## src/rtl/weight_quantizer_pkg.sv

```systemverilog
// Shared quantization definitions: FSM encoding, int8 saturation limits and
// the largest block scale exponent, common to weight and activation paths.
package weight_quantizer_pkg;

    typedef enum logic [2:0] {
        ST_IDLE,
        ST_LOAD,
        ST_SCALE,
        ST_EMIT,
        ST_DONE
    } state_t;

    localparam logic signed [7:0] Q_MAX     = 8'sh7f;
    localparam logic signed [7:0] Q_MIN     = 8'sh80;
    localparam int                MAX_SHIFT = 25;

endpackage

```

## src/rtl/round_sat8.sv

```systemverilog
// Round-half-up arithmetic right shift of a 34-bit signed value, then
// saturation to the signed 8-bit range.
module round_sat8
    import weight_quantizer_pkg::*;
#(
    parameter int SHIFT_W = 5
) (
    input  logic [33:0]        x,
    input  logic [SHIFT_W-1:0] s,
    output logic [7:0]         q
);

    localparam logic signed [33:0] LIM_HI = 34'(Q_MAX);
    localparam logic signed [33:0] LIM_LO = 34'(Q_MIN);

    logic signed [33:0] rnd;
    logic signed [33:0] sum;
    logic signed [33:0] shifted;

    function automatic logic [7:0] sat8(input logic signed [33:0] v);
        if (v > LIM_HI) return Q_MAX;
        if (v < LIM_LO) return Q_MIN;
        return v[7:0];
    endfunction

    always_comb begin
        rnd = '0;
        if (s != '0) rnd = 34'sd1 <<< (s - SHIFT_W'(1));
        sum     = $signed(x) + rnd;
        shifted = sum >>> s;
        q       = sat8(shifted);
    end

endmodule

```

## src/rtl/weight_quantizer.sv

```systemverilog
// Block weight quantizer: buffers DEPTH int32 weights, picks a shared
// power-of-two scale from the block max magnitude, then streams int8 weights.
module weight_quantizer
    import weight_quantizer_pkg::*;
#(
    parameter int DEPTH   = 16,
    parameter int SHIFT_W = 5
) (
    input  logic               clk_i,
    input  logic               rstn_i,
    input  logic               start_i,
    input  logic [31:0]        din_i,
    input  logic               din_valid_i,
    output logic               busy_o,
    output logic [7:0]         qout_o,
    output logic               qvalid_o,
    output logic [SHIFT_W-1:0] shift_o,
    output logic               done_o
);

    localparam int IDX_W = $clog2(DEPTH);
    localparam logic [IDX_W:0] LAST_IDX = (IDX_W+1)'(DEPTH - 1);
    localparam logic [IDX_W:0] END_IDX  = (IDX_W+1)'(DEPTH);

    state_t             state, state_nxt;
    logic [IDX_W:0]     wr_idx, rd_idx;
    logic [32:0]        max_abs, din_ext, din_mag;
    logic [31:0]        mem [DEPTH];
    logic [IDX_W-1:0]   rd_sel;
    logic [31:0]        rd_word;
    logic [SHIFT_W-1:0] shift_calc, shift_sel;
    logic [7:0]         q_round;
    logic               load_acc, emit_more;

    assign load_acc  = (state == ST_LOAD) && din_valid_i;
    assign emit_more = (state == ST_EMIT) && (rd_idx != END_IDX);

    // 33-bit magnitude so that -2^31 maps to +2^31
    always_comb begin
        din_ext = {din_i[31], din_i};
        din_mag = din_i[31] ? (~din_ext + 33'd1) : din_ext;
    end

    always_comb begin
        shift_calc = SHIFT_W'(MAX_SHIFT);
        for (int i = MAX_SHIFT - 1; i >= 0; i--) begin
            if ((max_abs >> i) <= 33'd127) shift_calc = SHIFT_W'(i);
        end
    end

    // SCALE emits sample 0 with the freshly computed shift so EMIT starts registered
    always_comb begin
        rd_sel    = (state == ST_SCALE) ? '0 : rd_idx[IDX_W-1:0];
        rd_word   = mem[rd_sel];
        shift_sel = (state == ST_SCALE) ? shift_calc : shift_o;
    end

    round_sat8 #(.SHIFT_W(SHIFT_W)) u_round (
        .x (({{2{rd_word[31]}}, rd_word})),
        .s (shift_sel),
        .q (q_round)
    );

    always_comb begin
        state_nxt = state;
        case (state)
            ST_IDLE:  if (start_i) state_nxt = ST_LOAD;
            ST_LOAD:  if (load_acc && (wr_idx == LAST_IDX)) state_nxt = ST_SCALE;
            ST_SCALE: state_nxt = ST_EMIT;
            ST_EMIT:  if (rd_idx == END_IDX) state_nxt = ST_DONE;
            ST_DONE:  state_nxt = ST_IDLE;
            default:  state_nxt = ST_IDLE;
        endcase
    end

    always_ff @(posedge clk_i or negedge rstn_i) begin
        if (!rstn_i) begin
            state    <= ST_IDLE;
            wr_idx   <= '0;
            rd_idx   <= '0;
            max_abs  <= '0;
            shift_o  <= '0;
            qout_o   <= '0;
            qvalid_o <= 1'b0;
            done_o   <= 1'b0;
            busy_o   <= 1'b0;
        end else begin
            state  <= state_nxt;
            busy_o <= (state_nxt != ST_IDLE);
            done_o <= (state == ST_EMIT) && (rd_idx == END_IDX);
            if (state == ST_IDLE && start_i) begin
                wr_idx  <= '0;
                max_abs <= '0;
            end
            if (load_acc) begin
                wr_idx <= wr_idx + 1'b1;
                if (din_mag > max_abs) max_abs <= din_mag;
            end
            if (state == ST_SCALE) begin
                shift_o <= shift_calc;
                rd_idx  <= (IDX_W+1)'(1);
            end
            if (emit_more) rd_idx <= rd_idx + 1'b1;
            qvalid_o <= (state == ST_SCALE) || emit_more;
            qout_o   <= ((state == ST_SCALE) || emit_more) ? q_round : 8'd0;
        end
    end

    always_ff @(posedge clk_i) begin
        if (load_acc) mem[wr_idx[IDX_W-1:0]] <= din_i;
    end

endmodule

```

## config.mk

```make
export PLATFORM = ihp-sg13g2
export DESIGN_NAME = weight_quantizer
export DESIGN_NICKNAME = d
export VERILOG_FILES = /design/src/rtl/weight_quantizer_pkg.sv /design/src/rtl/round_sat8.sv /design/src/rtl/weight_quantizer.sv
export SDC_FILE = /design/constraint.sdc
export NUM_CORES = 1
export LEC_CHECK = 0
export ABC_AREA = 1
export BUFFER_PORTS_ARGS = -buffer_cell sg13g2_buf_2
export CAP_MARGIN = 15
export CORE_MARGIN = 17
export CORE_UTILIZATION = 63
export DETAILED_ROUTE_END_ITERATION = 16
export GPL_TIMING_DRIVEN = 0
export PLACE_DENSITY = 0.83
export SLEW_MARGIN = 20
export SYNTH_ARGS = -nofsm -noshare
export SYNTH_HDL_FRONTEND = slang
export SYNTH_SLANG_ARGS = --single-unit
```

## constraint.sdc

```tcl
create_clock -name clk_i -period 5.4 [get_ports clk_i]
set_input_delay 0.81 -clock clk_i [delete_from_list [all_inputs] [get_ports clk_i]]
set_output_delay 0.81 -clock clk_i [all_outputs]
set_load 0.1 [all_outputs]
```

## ihp-sg13g2_excerpts/config.mk

```make
# Excerpt of ihp-sg13g2/config.mk
# A value set with ?= is a default, which the design's own settings replace.
export DONT_USE_CELLS += \
sg13g2_lgcp_1 \
sg13g2_sighold \
sg13g2_slgcp_1 \
sg13g2_dfrbp_2
export CORE_MARGIN ?= 17.5
export PLACE_DENSITY ?= 0.65
export MIN_ROUTING_LAYER    ?= Metal2
export MAX_ROUTING_LAYER    ?= Metal5
```

## ihp-sg13g2_excerpts/tech.lef

```lef
# Excerpt of ihp-sg13g2/lef/sg13g2_tech.lef
LAYER Metal2
  TYPE ROUTING ;
  DIRECTION VERTICAL ;
  PITCH 0.48 ;
  WIDTH 0.20 ;
END Metal2
LAYER Metal3
  TYPE ROUTING ;
  DIRECTION HORIZONTAL ;
  PITCH 0.42 ;
  WIDTH 0.20 ;
END Metal3
LAYER Metal4
  TYPE ROUTING ;
  DIRECTION VERTICAL ;
  PITCH 0.48 ;
  WIDTH 0.20 ;
END Metal4
LAYER Metal5
  TYPE ROUTING ;
  DIRECTION HORIZONTAL ;
  PITCH 0.42 ;
  WIDTH 0.20 ;
END Metal5
# Excerpt of ihp-sg13g2/lef/sg13g2_stdcell.lef
SITE CoreSite
  CLASS CORE ;
  SIZE 0.48 BY 3.78 ;
END CoreSite
```

## ihp-sg13g2_excerpts/setRC.tcl

```tcl
# Excerpt of ihp-sg13g2/setRC.tcl
# Resistance in kohm and capacitance in pF, per um of wire. Final timing uses extracted values instead.
set_layer_rc -layer Metal2 -resistance 2.53519E-03 -capacitance 1.69121E-04
set_layer_rc -layer Metal3 -resistance 1.54329E-03 -capacitance 1.82832E-04
set_layer_rc -layer Metal4 -resistance 6.31424E-04 -capacitance 1.66454E-04
set_layer_rc -layer Metal5 -resistance 6.84051E-04 -capacitance 8.57431E-05
set_wire_rc -signal -resistance 2.07259E-03 -capacitance 1.73072E-04
set_wire_rc -clock -resistance 2.48603E-03 -capacitance 1.44812E-04
```

## ihp-sg13g2_excerpts/cells.lib

```liberty
/* Excerpt of the cell library that the flow read, with its values unchanged. Cells: for some kinds
   of gate, the type with the most total area after synthesis of the first run. Some cells of the
   worst setup path after layout of the first run are included. Some of that path's arcs have their
   delay table, with only the index points near the path's slews and loads. The other tables are
   samples, cut to their first index points. Everything else is left out. */
/* ihp-sg13g2/lib/sg13g2_stdcell_typ_1p20V_25C.lib */
library (sg13g2_stdcell_typ_1p20V_25C) {
  delay_model : table_lookup;
  capacitive_load_unit (1,pf);
  leakage_power_unit : "1pW";
  time_unit : "1ns";
  voltage_unit : "1V";
  input_threshold_pct_fall : 50;
  input_threshold_pct_rise : 50;
  nom_temperature : 25;
  nom_voltage : 1.2;
  output_threshold_pct_fall : 50;
  output_threshold_pct_rise : 50;
  slew_lower_threshold_pct_fall : 20;
  slew_lower_threshold_pct_rise : 20;
  slew_upper_threshold_pct_fall : 80;
  slew_upper_threshold_pct_rise : 80;
  operating_conditions (sg13g2_stdcell_typ_1p20V_25C) {
    process : 1;
    temperature : 25;
    voltage : 1.2;
  }
  power_lut_template (POWER_7x7ds1) {
    variable_1 : input_transition_time;
    variable_2 : total_output_net_capacitance;
  }
  lu_table_template (TIMING_DELAY_7x7ds1) {
    variable_1 : input_net_transition;
    variable_2 : total_output_net_capacitance;
  }
  power_lut_template (passive_POWER_7x1ds1) {
    variable_1 : input_transition_time;
  }
  cell (sg13g2_buf_8) {
    area : 23.5872;
    pin (X) {
      direction : "output";
      function : "A";
      timing () {
        related_pin : "A";
        timing_sense : positive_unate;
        timing_type : combinational;
        cell_fall (TIMING_DELAY_7x7ds1) {
          index_1 ("0.0186, 0.0966");
          index_2 ("0.001, 0.1872");
          values ( \
            "0.0630408, 0.128584", \
            "0.100198, 0.166951" \
          );
        }
      }
    }
    pin (A) {
      direction : "input";
      capacitance : 0.00856578;
      rise_capacitance : 0.00870885;
      fall_capacitance : 0.00842272;
    }
  }
  cell (sg13g2_dfrbpq_1) {
    area : 48.9888;
    cell_leakage_power : 510.516;
    pin (Q) {
      direction : "output";
      function : "IQ";
    }
    pin (CLK) {
      direction : "input";
      capacitance : 0.00276968;
      rise_capacitance : 0.00296935;
      fall_capacitance : 0.00253673;
      internal_power () {
        rise_power (passive_POWER_7x1ds1) {
          index_1 ("0.0186, 0.0966");
          values ( \
            "0.0110468, 0.0106605" \
          );
        }
      }
    }
    pin (D) {
      direction : "input";
      capacitance : 0.00141962;
      rise_capacitance : 0.00140953;
      fall_capacitance : 0.00142972;
    }
    pin (RESET_B) {
      direction : "input";
      capacitance : 0.00508666;
      rise_capacitance : 0.00509659;
      fall_capacitance : 0.00507838;
    }
    ff (IQ,IQN) {
      clear : "RESET_B'";
      clocked_on : "CLK";
      next_state : "D";
    }
  }
  cell (sg13g2_dfrbpq_2) {
    area : 50.8032;
    pin (Q) {
      direction : "output";
      function : "IQ";
      timing () {
        related_pin : "CLK";
        timing_sense : non_unate;
        timing_type : rising_edge;
        cell_fall (TIMING_DELAY_7x7ds1) {
          index_1 ("0.0186, 0.0966");
          index_2 ("0.001, 0.0468, 0.078");
          values ( \
            "0.166796, 0.229169, 0.264228", \
            "0.204373, 0.266674, 0.301771" \
          );
        }
      }
    }
    pin (CLK) {
      direction : "input";
      capacitance : 0.00277906;
      rise_capacitance : 0.00297907;
      fall_capacitance : 0.00254571;
    }
    pin (D) {
      direction : "input";
      capacitance : 0.00142328;
      rise_capacitance : 0.00141333;
      fall_capacitance : 0.00143324;
    }
    pin (RESET_B) {
      direction : "input";
      capacitance : 0.00513072;
      rise_capacitance : 0.00514108;
      fall_capacitance : 0.00512209;
    }
    ff (IQ,IQN) {
      clear : "RESET_B'";
      clocked_on : "CLK";
      next_state : "D";
    }
  }
  cell (sg13g2_inv_2) {
    area : 7.2576;
    pin (Y) {
      direction : "output";
      function : "!(A)";
      timing () {
        related_pin : "A";
        timing_sense : negative_unate;
        timing_type : combinational;
        cell_rise (TIMING_DELAY_7x7ds1) {
          index_1 ("0.0186, 0.0966");
          index_2 ("0.001, 0.0468");
          values ( \
            "0.0178818, 0.0843021", \
            "0.0336635, 0.126716" \
          );
        }
      }
    }
    pin (A) {
      direction : "input";
      capacitance : 0.00567488;
      rise_capacitance : 0.0057764;
      fall_capacitance : 0.00557335;
    }
  }
  cell (sg13g2_nand2_1) {
    area : 7.2576;
    cell_leakage_power : 81.2456;
    pin (Y) {
      direction : "output";
      function : "!(A*B)";
    }
    pin (A) {
      direction : "input";
      capacitance : 0.00288593;
      rise_capacitance : 0.00292764;
      fall_capacitance : 0.00284422;
    }
    pin (B) {
      direction : "input";
      capacitance : 0.00297812;
      rise_capacitance : 0.00309603;
      fall_capacitance : 0.0028602;
    }
  }
  cell (sg13g2_nand2_2) {
    area : 10.8864;
    pin (Y) {
      direction : "output";
      function : "!(A*B)";
      timing () {
        related_pin : "A";
        timing_sense : negative_unate;
        timing_type : combinational;
        cell_fall (TIMING_DELAY_7x7ds1) {
          index_1 ("0.0186, 0.0966, 0.174");
          index_2 ("0.001, 0.0468");
          values ( \
            "0.027759, 0.128487", \
            "0.0486642, 0.169885", \
            "0.0604594, 0.205843" \
          );
        }
      }
    }
    pin (A) {
      direction : "input";
      capacitance : 0.00559162;
      rise_capacitance : 0.00568422;
      fall_capacitance : 0.00549903;
    }
    pin (B) {
      direction : "input";
      capacitance : 0.00571313;
      rise_capacitance : 0.00595231;
      fall_capacitance : 0.00547395;
    }
  }
  cell (sg13g2_nor3_2) {
    area : 16.3296;
    pin (Y) {
      direction : "output";
      function : "!(A+B+C)";
      timing () {
        related_pin : "C";
        timing_sense : negative_unate;
        timing_type : combinational;
        cell_fall (TIMING_DELAY_7x7ds1) {
          index_1 ("0.0186, 0.0966");
          index_2 ("0.001, 0.0468, 0.078");
          values ( \
            "0.0219158, 0.0750388, 0.109612", \
            "0.0433905, 0.121461, 0.158881" \
          );
        }
      }
    }
    pin (A) {
      direction : "input";
      capacitance : 0.00575969;
      rise_capacitance : 0.00569391;
      fall_capacitance : 0.00582547;
    }
    pin (B) {
      direction : "input";
      capacitance : 0.0057518;
      rise_capacitance : 0.00575015;
      fall_capacitance : 0.00575344;
    }
    pin (C) {
      direction : "input";
      capacitance : 0.00557185;
      rise_capacitance : 0.00574315;
      fall_capacitance : 0.00540054;
    }
  }
  cell (sg13g2_o21ai_1) {
    area : 9.072;
    cell_leakage_power : 126.64;
    pin (Y) {
      direction : "output";
      function : "!((A1+A2)*B1)";
      internal_power () {
        related_pin : "B1";
        rise_power (POWER_7x7ds1) {
          index_1 ("0.0186, 0.0966");
          index_2 ("0.001, 0.0234, 0.039");
          values ( \
            "0.00172614, 0.00224959, 0.00224182", \
            "0.00156982, 0.00200902, 0.00204874" \
          );
        }
      }
    }
    pin (A1) {
      direction : "input";
      capacitance : 0.00337155;
      rise_capacitance : 0.00346418;
      fall_capacitance : 0.00327892;
    }
    pin (A2) {
      direction : "input";
      capacitance : 0.0033406;
      rise_capacitance : 0.00352754;
      fall_capacitance : 0.00315366;
    }
    pin (B1) {
      direction : "input";
      capacitance : 0.00320963;
      rise_capacitance : 0.00329962;
      fall_capacitance : 0.00311964;
    }
  }
}
```

## Cells and area after synthesis of the first run, for the excerpt's cell types

Cells by type:

| cell | number | area of all instances (µm²) |
|---|---|---|
| dfrbpq_1 | 573 | 28070.6 |
| o21ai_1 | 772 | 7003.6 |
| nand2_1 | 781 | 5668.2 |
| nand2_2 | 69 | 751.2 |
| buf_8 | 28 | 660.4 |
| inv_2 | 15 | 108.9 |
| nor3_2 | 2 | 32.7 |
| types not in the excerpt (30) | 1830 | 16276.3 |
| all cells | 4070 | 58571.8 |

## Slew, load and delay along the final worst setup path of the first run

Extracted parasitics: loads include the wires, and delays are computed at the effective capacitance, not at the whole load.

| start of the path | value |
|---|---|
| kind | register -> register |
| clock arrival at the launching flip-flop | 0.3304 ns |

Arc by arc:

| cell | arc | edge in and out | input wire delay (ns) | slew at the input (ns) | output load (pF) | cell delay (ns) |
|---|---|---|---|---|---|---|
| dfrbpq_2 | CLK->Q | rise->fall | 0.0000 | 0.0247 | 0.0133 | 0.1865 |
| inv_2 | A->Y | fall->rise | 0.0001 | 0.0336 | 0.0098 | 0.0347 |
| nor3_2 | C->Y | rise->fall | 0.0000 | 0.0290 | 0.0222 | 0.0506 |
| nor2_2 | B->Y | fall->rise | 0.0005 | 0.0516 | 0.0171 | 0.0927 |
| buf_8 | A->X | rise->rise | 0.0004 | 0.0894 | 0.0337 | 0.1028 |
| inv_4 | A->Y | rise->fall | 0.0014 | 0.0323 | 0.0142 | 0.0276 |
| buf_8 | A->X | fall->fall | 0.0001 | 0.0187 | 0.0343 | 0.0747 |
| buf_16 | A->X | fall->fall | 0.0003 | 0.0275 | 0.0362 | 0.0735 |
| buf_16 | A->X | fall->fall | 0.0005 | 0.0228 | 0.0594 | 0.0750 |
| buf_16 | A->X | fall->fall | 0.0020 | 0.0266 | 0.0421 | 0.0740 |
| buf_16 | A->X | fall->fall | 0.0010 | 0.0238 | 0.0684 | 0.0770 |
| buf_16 | A->X | fall->fall | 0.0023 | 0.0282 | 0.0527 | 0.0764 |
| [43 not listed] | -- | -- | -- | -- | -- | -- |
| nand2_1 | A->Y | fall->rise | 0.0000 | 0.0252 | 0.0102 | 0.0516 |
| nand2_2 | B->Y | rise->fall | 0.0001 | 0.0710 | 0.0101 | 0.0711 |
| nor2_2 | A->Y | fall->rise | 0.0000 | 0.0452 | 0.0061 | 0.0630 |
| nand2_1 | A->Y | rise->fall | 0.0001 | 0.0447 | 0.0068 | 0.0637 |
| nor2_2 | B->Y | fall->rise | 0.0001 | 0.0529 | 0.0045 | 0.0516 |
| nand2_1 | B->Y | rise->fall | 0.0000 | 0.0421 | 0.0063 | 0.0654 |
| nand2_2 | A->Y | fall->rise | 0.0000 | 0.0497 | 0.0067 | 0.0372 |
| nand2_2 | B->Y | rise->fall | 0.0001 | 0.0529 | 0.0124 | 0.0701 |
| nand2_2 | A->Y | fall->rise | 0.0002 | 0.0534 | 0.0085 | 0.0412 |
| nand2_2 | A->Y | rise->fall | 0.0001 | 0.0329 | 0.0090 | 0.0498 |
| buf_8 | A->X | fall->fall | 0.0001 | 0.0483 | 0.0497 | 0.0942 |
| nor2_2 | B->Y | fall->rise | 0.0003 | 0.0336 | 0.0048 | 0.0472 |

| at the end point | value |
|---|---|
| data arrival time | 5.5157 ns |
| data required time | 5.6195 ns |
| slack | 0.1038 ns |

==> flow_summary.ini, run 1 <==
[floorplan]
num_rows = 80
placeableCoreArea_mm2 = 0.0920
die_y_um = 339
tap_cells = 0
die_area_mm2 = 0.115
start_util_pct = 63.6
ios = 52
die_w_um = 339

[layout]
syn_to_final_growth_pct = 24.5
n_antenna_cell = 0
final_layout_size_suffix_gt1_share_pct = 11.6
final_cell_mix = 772 x o21ai_1, 739 x nand2_1, 565 x dfrbpq_1
final_util_pct = 79.2
finish.net_count = 5198
layout_commonest_cell = o21ai_1

[sta]
slew_headroom_pct = 84.8
hold_violations = 0
holdWs_ns = 0.287
worstMarginPinSlew_ns = 0.380
period_needed_ns = 5.30
fin_worst_skew_ns = 0.0154
fmaxAchievable_mhz = 189
maxSlewViolCount = 0
drv_fanout = 1
rsz0062_at_grt = true
finalCritPeriodShare_pct = 98.1
setup_viol_count_final = 0

[pwr]
p_int_mw = 12.8
p_leak_nw = 1770
p_comb_share_pct = 29.7
cellPowerDensity_mw_per_mm2 = 245
p_clk_share_pct = 22.2
pwr-share-seq_pct = 48.2
total_power_mw = 17.9
swShare_pct = 28.4
netSwitchingPower_mw = 5.07
vdd_drop_max_v = 0.00505

[global_route]
grt_pass1_wl_mm = 234
grt_max_degree = 17
track_usage_pct = 17.6
grt_pass1_vias = 30800
grt_remaining_overflow = 0
grt_antenna_before_repair = 0

[synth]
yosysSeqAreaShare_pct = 47.9
ys_top_cells_by_area = dfrbpq_1 48%, o21ai_1 12%, nand2_1 9.7%
synthDominantCellAreaShare_pct = 47.9
syn_avg_cell_area_um2 = 14.4
ys_seq_elements = 573
synth_area_leader_cell = dfrbpq_1
synthCells = 4070
netlist_area_mm2 = 0.0586
synth_cell_type_count = 37
yosysWarnings = 1

[clock_network]
clock_path_buffers = 3
cts_buffers = 89
h-tree-depth = 4
insertion_delay_ns = 0.34
ctsHoldBuffers = 0
cts_tree = built
root_buffer = buf_16
cts.clk_slew.worst_paths_ns = 0.02
cts_sinks = 573

[critical_path]
worst_ep_required_time_ns = 5.62
start_kind = flop
worst-setup-path-type = reg2reg
cp_max_fo = 8
cp_num_buf_inv = 41
cp_slowest_stage_delay_ns = 0.19
cp_common_cell = buf_16
cp_top_family = buffers and inverters
critPathSlowestCell = dfrbpq_2
cp-end-kind = flop
arrival_ns = 5.52

[routing]
ant_nets = 0
drt_first_pass_iters = 8
drt_iter0_drc = 3563
vias = 33800
metal3WireLength_mm = 69.4
metal2_length_mm = 72.5
metal4_length_mm = 21.3
drc = 0
wl_per_cell_um = 31.8
vias_per_cell = 6.54
routed_wl_mm = 164

[status]
failed_checks = max-fanout violations
status = finished, violations left

[worst_hold_path]
holdCritPathClass = reg2reg

[job]
maxCapViolations = 0

[place]
dpl.hpwl_mm = 122
numPortBuffers = 50
gp_congestion = 0.492
-- kinds of logic (layout without fill, tap and decap cells) --
kind of cell	Yosys count	in the layout	synth area share, %
multiplexers	29	29	0.898
buffers and inverters	600	1188	8.40
AO/OA/AOI/OAI	1023	1023	16.1
flip-flops	573	573	47.9
XOR/XNOR	61	61	1.51
AND/OR/NAND/NOR	1783	1783	25.1
other	1	512	0.0124
-- worst reg2reg max path: cells and delay by family, from the launching register on --
| kind | cells | stage delay (ns) |
|---|---|---|
| and+or+nand+nor | 21 | 1.60 |
| buffers and inverters | 41 | 3.04 |
| AOI/OAI and AO/OA | 3 | 0.20 |
| DFF | 1 | 0.19 |
| xor gates and xnor gates | 1 | 0.14 |
-- layout make-up --
cell class                      instances  area [um^2]
Inverter                              279         1590
Fill cell                            3667        19100
Buffer                                317         4030
Sequential cell                       573        28100
Timing Repair Buffer                  494         5200
Multi-Input combinational cell       2896        25900
Tie cell                              512         3720
Clock buffer                           98         4420
-- power by group through the flow --
stage	Combinational, mW	Sequential, mW	Clock (mW)
final	5.30	8.60	3.96
after global routing	5.77	8.68	4.08
after CTS	4.88	8.55	3.93
after detailed placement	4.66	8.58	0
after global placement	4.34	8.53	0
after floorplan	3.37	8.46	0
-- synth_stat cells --
master,instances
nor2_1,189
and2_1,16
nand3b_1,6
xor2_1,11
or2_1,1
buf_2,50
nand2b_2,5
nor2b_2,9
inv_4,1
mux2_1,29
nand2b_1,229
nand4_1,6
nor3_1,14
dfrbpq_1,573
nor4_1,4
inv_8,1
a21oi_2,11
a21o_1,13
a21oi_1,203
buf_8,28
nand2_1,781
xnor2_1,50
buf_4,24
nor3_2,2
a221oi_1,6
and3_1,2
tiehi,1
buf_16,8
nand3_1,396
nor2b_1,28
a22oi_1,18
nor2_2,26
o21ai_1,772
buf_1,211
inv_2,15
nand2_2,69
inv_1,262
-- metrics by stage --
| step | setup TNS [ns] | std cells | area (um^2) | worst slack [ns] |
|---|---|---|---|---|
| global route | -1.04 | 5169 | 72900 | -0.145 |
| finish | 0 | 5169 | 72900 | 0.104 |
| global placement | -0.362 | 4631 | 62700 | -0.0535 |
| CTS | 0 | 5081 | 70800 | 0.00120 |
| floorplan | 0 | 4581 | 62300 | 0.870 |
| detailed placement | -32.20 | 4950 | 65000 | -3.69 |
-- final timing paths --
kind                                    end         from  cells after the start  slack (ns)
min in group asynchronous         qout_o[5]       rstn_i                      2        0.82
worst min-delay path            mem[11][11]  mem[11][11]                      2        0.29
worst min register to register  mem[11][11]  mem[11][11]                      2        0.29
max in group asynchronous        max_abs[9]       rstn_i                      4        4.01
worst max register to register    qout_o[6]     state[1]                     66        0.10
worst max-delay path              qout_o[6]     state[1]                     66        0.10
-- registers in the layout (all words and copies together), names as in the netlist --
name and cells:
mem 512, busy_o 1, qvalid_o 1, qout_o 8
shift_o 5, wr_idx 5, rd_idx 5, state 2
max_abs 33, done_o 1
-- layer usage --
metal	track usage, %	part of all wire [%]
Metal4	1.95	13
Metal2	43.0	44
Metal3	27.2	42
Metal5	0.109	0.63
-- what timing repair did --
| item | CTS | global route |
|---|---|---|
| gates cloned | 0 | 0 |
| endpoints found under the setup margin | 9 | 38 |
| setup buffers | 34 | 92 |
| pin swaps | 40 | 88 |
| endpoints found under the hold margin | 0 | 0 |
| resized for setup | 225 | 191 |
Note: power is estimated with default switching activity, not from simulation.
==> run 2, diff against run 1 <==
--- a/config.mk
+++ b/config.mk
@@ -5,11 +5,11 @@
 export SDC_FILE = /design/constraint.sdc
 export NUM_CORES = 1
 export LEC_CHECK = 0
-export ABC_AREA = 1
 export BUFFER_PORTS_ARGS = -buffer_cell sg13g2_buf_2
 export CAP_MARGIN = 15
+export CORE_ASPECT_RATIO = 0.7
 export CORE_MARGIN = 17
-export CORE_UTILIZATION = 63
+export CORE_UTILIZATION = 64
 export DETAILED_ROUTE_END_ITERATION = 16
 export GPL_TIMING_DRIVEN = 0
 export PLACE_DENSITY = 0.83
==> run 2 against run 1 <==
Area after synthesis increased by 16%. The flow finishes with violations (max-fanout violations, negative setup slack). Sequential power increased by 0.6%. Critical path depth shrank 30. Fmax is 2.2% lower. Critical path type unchanged. Register-to-register slack got worse by 0.12 ns. Highest routed layer unchanged. Global-route usage grew 4.8 points.
==> flow_summary.ini, run 2 <==
[status]
status = finished, violations left
failed_checks = max-fanout violations, negative setup slack

[layout]
largest_register_ff_count = 512
fillerInstances = 4300
layout_commonest_cell = buf_1
multi_input_area_mm2 = 0.0343
syn_to_final_growth_pct = 17.6
final_util_pct = 76.7
final_cell_mix = 612 x buf_1, 587 x mux2_1, 572 x dfrbpq_1
ff_latch_area_mm2 = 0.0281
n_antenna_cell = 0
fin_cells = 5200
final_layout_size_suffix_gt1_share_pct = 10.1
finish.net_count = 5228

[sta]
period_needed_ns = 5.41
slew_headroom_pct = 76.0
drv_fanout = 1
final.setup.worst_slack_ns = -0.0146
fmaxAchievable_mhz = 185
fin_worst_skew_ns = 0.0313
finalCritPeriodShare_pct = 100
maxSlewViolCount = 0
worstMarginPinSlew_ns = 0.601
hold_violations = 0
setup_viol_count_final = 7
fin_tns_setup_ns = -0.0349

[worst_hold_path]
min_delay_worst_endpoint = mem[8][21]
min_from = mem[8][21]
holdPathStages = 2
holdCritPathClass = reg2reg

[critical_path]
cp_slowest_stage_delay_ns = 0.30
r2r-start = state[1]
r2r_setup_slack_ns = -0.01
arrival_ns = 5.62
reg2reg_to = qout_o[6]
cp_max_fo = 8
cp-end-kind = flop
worst_ep_required_time_ns = 5.61
critPathSlowestCell = a221oi_1
worst-setup-path-type = reg2reg
cp_common_cell = buf_2
reg2reg_depth = 36
start_kind = flop

[routing]
wl_per_cell_um = 44.8
routed_wl_mm = 233
ant_nets = 0
metal3WireLength_mm = 110
highest-signal-layer = Metal5
drt_iter0_drc = 4481
metal2_length_mm = 80.9
vias = 38600
drc = 0
drt_first_pass_iters = 6
metal4_length_mm = 26.8
vias_per_cell = 7.43

[job]
maxCapViolations = 0

[synth]
syn_avg_cell_area_um2 = 16.3
synth_cell_type_count = 38
synth_area_leader_cell = dfrbpq_1
ys_top_cells_by_area = dfrbpq_1 41%, mux2_1 16%, o21ai_1 5.1%
synthTopCellsByCount = 588 x mux2_1, 573 x dfrbpq_1, 382 x o21ai_1
synthCells = 4185
synthDominantCellAreaShare_pct = 41.2
synthFlopType = dfrbpq_1
ys_seq_elements = 573
yosysWarnings = 1
yosysMostFrequentCell = mux2_1
netlist_area_mm2 = 0.0682
yosysSeqAreaShare_pct = 41.2

[pwr]
p_leak_nw = 2110
vdd_drop_max_v = 0.00423
total_power_mw = 18.9
cellPowerDensity_mw_per_mm2 = 236

[global_route]
grt_pass1_vias = 36700
grt_max_degree = 17
grt_remaining_overflow = 0
grt_pass1_wl_mm = 320
track_usage_pct = 22.4
grt_antenna_before_repair = 0

[place]
gp_congestion = 0.591
dp_slack_ns = -1.78
dp.cells = 5060
dpl.hpwl_mm = 183
numPortBuffers = 20

[clock_network]
h-tree-depth = 4
cts_buffers = 89
clock_path_buffers = 3
root_buffer = buf_16
cts_sinks = 573
cts_tree = built
cts.clk_slew.worst_paths_ns = 0.03
insertion_delay_ns = 0.35

[floorplan]
die_w_um = 424
ios = 52
start_util_pct = 65.2
tap_cells = 0
placeableCoreArea_mm2 = 0.105
die_area_mm2 = 0.130
num_rows = 71
die_y_um = 307
run 2: power breakdown:
part           switching [mW]  internal, mW  total [mW]
combinational            3.62          2.66        6.28
sequential              0.623          8.03        8.65
clock                    1.39          2.61        4.00
run 2: worst max-delay path: cells and delay by family (launching register included):
family / cells / cell delay [ns]
buf+inv: 18 / 2.50
compound gates: 12 / 1.59
simple gates: 6 / 1.02
flops: 1 / 0.17
run 2: layout make-up:
type                            instances  share of cell area, %
Inverter                              114                  0.785
Clock buffer                           97                   5.48
Tie cell                              512                   4.63
Clock inverter                          2                 0.0158
Sequential cell                       573                   35.0
Timing Repair Buffer                  407                   4.63
Buffer                                582                   6.75
Multi-Input combinational cell       2913                   42.7
run 2: worst max-delay path by stage:
stage | startpoint | to | cells past startpoint
2_1_floorplan | din_i[1] | max_abs[12] | 29
3_3_place_gp | rd_idx[1] | qout_o[6] | 26
3_5_place_dp | rd_idx[2] | qout_o[6] | 37
4_1_cts | rd_idx[0] | qout_o[6] | 39
5_1_grt | state[1] | qout_o[6] | 39
6_report | state[1] | qout_o[6] | 36
run 2: layer usage:
metal   up-vias  global-route usage [%]
Metal1    16700                       -
Metal2    17600                    41.5
Metal3     3571                    40.0
Metal4      655                    3.93
Metal5        -                    4.11
run 2: cell families (layout without fill, tap and decap cells):
kind of cell              count (synthesis)  in the layout  synth area share, %
AOI/OAI and AO/OA                       966            966                 14.7
DFF                                     573            573                 41.2
other                                     1            512               0.0106
muxes                                   625            625                 17.7
and+or+nand+nor                        1257           1257                 16.3
buffers and inverters                   698           1202                 8.78
xor gates and xnor gates                 65             65                 1.38
run 2: what timing repair did:
item	CTS	global route
endpoints found under the hold margin	0	0
setup buffers	29	13
gates resized for setup	119	113
pin swaps	18	23
gates cloned	0	0
endpoints found under the setup margin	8	15
hold buffers	0	0
run 2: through the flow:
step	instance area (um^2)	hold WS [ns]
2_1_floorplan	71900	0.261
3_3_place_gp	72100	0.271
3_5_place_dp	74600	0.275
4_1_cts	79600	0.282
5_1_grt	80200	0.294
6_report	80200	0.285
==> run 3, diff against run 2 <==
--- a/config.mk
+++ b/config.mk
@@ -9,10 +9,11 @@
 export CAP_MARGIN = 15
 export CORE_ASPECT_RATIO = 0.7
 export CORE_MARGIN = 17
-export CORE_UTILIZATION = 64
+export CORE_UTILIZATION = 60
 export DETAILED_ROUTE_END_ITERATION = 16
 export GPL_TIMING_DRIVEN = 0
-export PLACE_DENSITY = 0.83
+export PLACE_DENSITY = 0.79
+export RECOVER_POWER = 50
 export SLEW_MARGIN = 20
 export SYNTH_ARGS = -nofsm -noshare
 export SYNTH_HDL_FRONTEND = slang
==> run 3 against run 2 <==
The run ends with max-fanout violations unresolved. Power is 0.25% higher. Clock power hardly changed. First-iteration DRC count is 6.8% lower. Critical endpoint is now qout_o[0]. Largest cell class unchanged. Highest routed layer unchanged.
==> flow_summary.ini, run 3 (synthesis gave the netlist of run 2 again) <==
[clock_network]
root_buffer = buf_16
clock_path_buffers = 3
cts_tree = built
cts_buffers = 89
cts.clk_slew.worst_paths_ns = 0.03
insertion_delay_ns = 0.35
h-tree-depth = 4
cts_sinks = 573

[pwr]
p_leak_nw = 2550
pwr-share-seq_pct = 45.5
swShare_pct = 29.5
p_comb_share_pct = 33.4
cellPowerDensity_mw_per_mm2 = 234
p_int_mw = 13.4
p_clk_share_pct = 21.1
vdd_drop_max_v = 0.00644
netSwitchingPower_mw = 5.61

[layout]
multi_input_area_mm2 = 0.0343
fin_cells = 5218
fin_area_mm2 = 0.0811
finish.net_count = 5247
n_antenna_cell = 0
final_cell_mix = 643 x buf_1, 587 x mux2_1, 570 x dfrbpq_1
layout_commonest_cell = buf_1
syn_to_final_growth_pct = 18.8
fillerInstances = 4957
largest_register_ff_count = 512
ff_latch_area_mm2 = 0.0281
final_layout_size_suffix_gt1_share_pct = 9.95

[global_route]
grt_antenna_before_repair = 0
grt_pass1_vias = 36100
grt_max_degree = 17
grt_remaining_overflow = 0
grt_pass1_wl_mm = 316
track_usage_pct = 21.0

[sta]
slew_headroom_pct = 76.0
finalCritPeriodShare_pct = 99.0
fmaxAchievable_mhz = 187
period_needed_ns = 5.34
maxSlewViolCount = 0
drv_fanout = 1
final.setup.worst_slack_ns = 0.0563
worstMarginPinSlew_ns = 0.601
fin_worst_skew_ns = 0.0406
setup_viol_count_final = 0
hold_violations = 0

[floorplan]
tap_cells = 0
die_w_um = 437
die_y_um = 316
die_area_mm2 = 0.138
ios = 52
start_util_pct = 60.6
num_rows = 74
placeableCoreArea_mm2 = 0.113

[critical_path]
cp_num_buf_inv = 24
startpoint = rd_idx[1]
worst_ep_required_time_ns = 5.60
arrival_ns = 5.54
start_kind = flop
worst-setup-path-type = reg2reg
cp-end-kind = flop
r2r_setup_slack_ns = 0.06
critPathSlowestCell = a22oi_1
r2r-start = rd_idx[1]
cp_common_cell = buf_1
cp_slowest_stage_delay_ns = 0.30
cp_top_family = buffers and inverters
cp_max_fo = 8

[place]
numPortBuffers = 20
dp.cells = 5062
dpl.hpwl_mm = 184
placed_area_mm2 = 0.0746
dp_slack_ns = -1.55
gp_congestion = 0.579

[routing]
vias_per_cell = 7.33
drt_first_pass_iters = 6
ant_nets = 0
vias = 38300
wl_per_cell_um = 44.3
drt_iter0_drc = 4176
drc = 0
routed_wl_mm = 231

[job]
maxCapViolations = 0

[status]
failed_checks = max-fanout violations
status = finished, violations left

[worst_hold_path]
holdCritPathClass = reg2reg
min_from = mem[8][0]
-- run 3: cell count changes in the layout (fill, tap and decap cells not counted), moves of 3 or more --
| cell | previous run | this run |
|---|---|---|
| buf_2 | 220 | 168 |
| a21oi_2 | 14 | 17 |
| a21oi_1 | 264 | 261 |
| buf_8 | 39 | 73 |
| buf_16 | 99 | 104 |
| buf_1 | 612 | 643 |
| inv_1 | 110 | 107 |
-- run 3: layer usage --
layer	wire length, um	share of wire [%]	up-vias	GRT usage [%]
Metal1	-	-	16800	-
Metal2	82000	35	17700	39.7
Metal3	113000	49	3216	38.6
Metal4	23800	10	575	2.52
Metal5	12600	5.4	-	3.06
-- run 3: power by group through the flow --
stage	Combinational [mW]	Sequential [mW]	Clock, mW
global route	6.62	8.72	4.10
floorplan	4.03	8.43	0
CTS	5.90	8.59	3.94
detailed placement	5.76	8.63	0
global placement	5.40	8.56	0
finish	6.34	8.64	4.00
-- run 3: cell type report --
cell class / count / share of cell area, %
plain buffers: 581 / 6.93
repair buffers: 427 / 5.30
flip-flops and latches: 573 / 34.6
clock buffers: 98 / 5.46
tie cells: 512 / 4.58
inverters: 114 / 0.781
multi-input cells: 2913 / 42.3
-- run 3: worst min-delay path: stages (launching register included) --
cell and delay [ns]:
dfrbpq_1 0.18, nand2_1 0.04, o21ai_1 0.04
-- run 3: path summary, 6_finish.rpt --
check / endpoint / depth (start not counted)
worst max-delay path: qout_o[0] / 40
worst max register to register: qout_o[0] / 40
worst min-delay path: mem[8][0] / 2
min in group asynchronous: max_abs[25] / 2
max in group asynchronous: state[0] / 5
worst min register to register: mem[8][0] / 2
-- run 3: metrics by stage --
stage               hold WS [ns]  setup TNS (ns)  power (mW)  utilization [%]
finish                     0.288               0        19.0             72.0
global route               0.293          -0.536        19.4             72.0
CTS                        0.282               0        18.4             70.7
detailed placement         0.276          -11.12        14.4             66.2
global placement           0.271               0        14.0             64.0
floorplan                  0.261               0        12.5                -
-- run 3: timing repair --
action	in CTS	in global routing
gates resized for setup	117	208
endpoints found under the setup margin	8	7
setup buffers	32	29
hold buffers	0	0
pin swaps	19	26
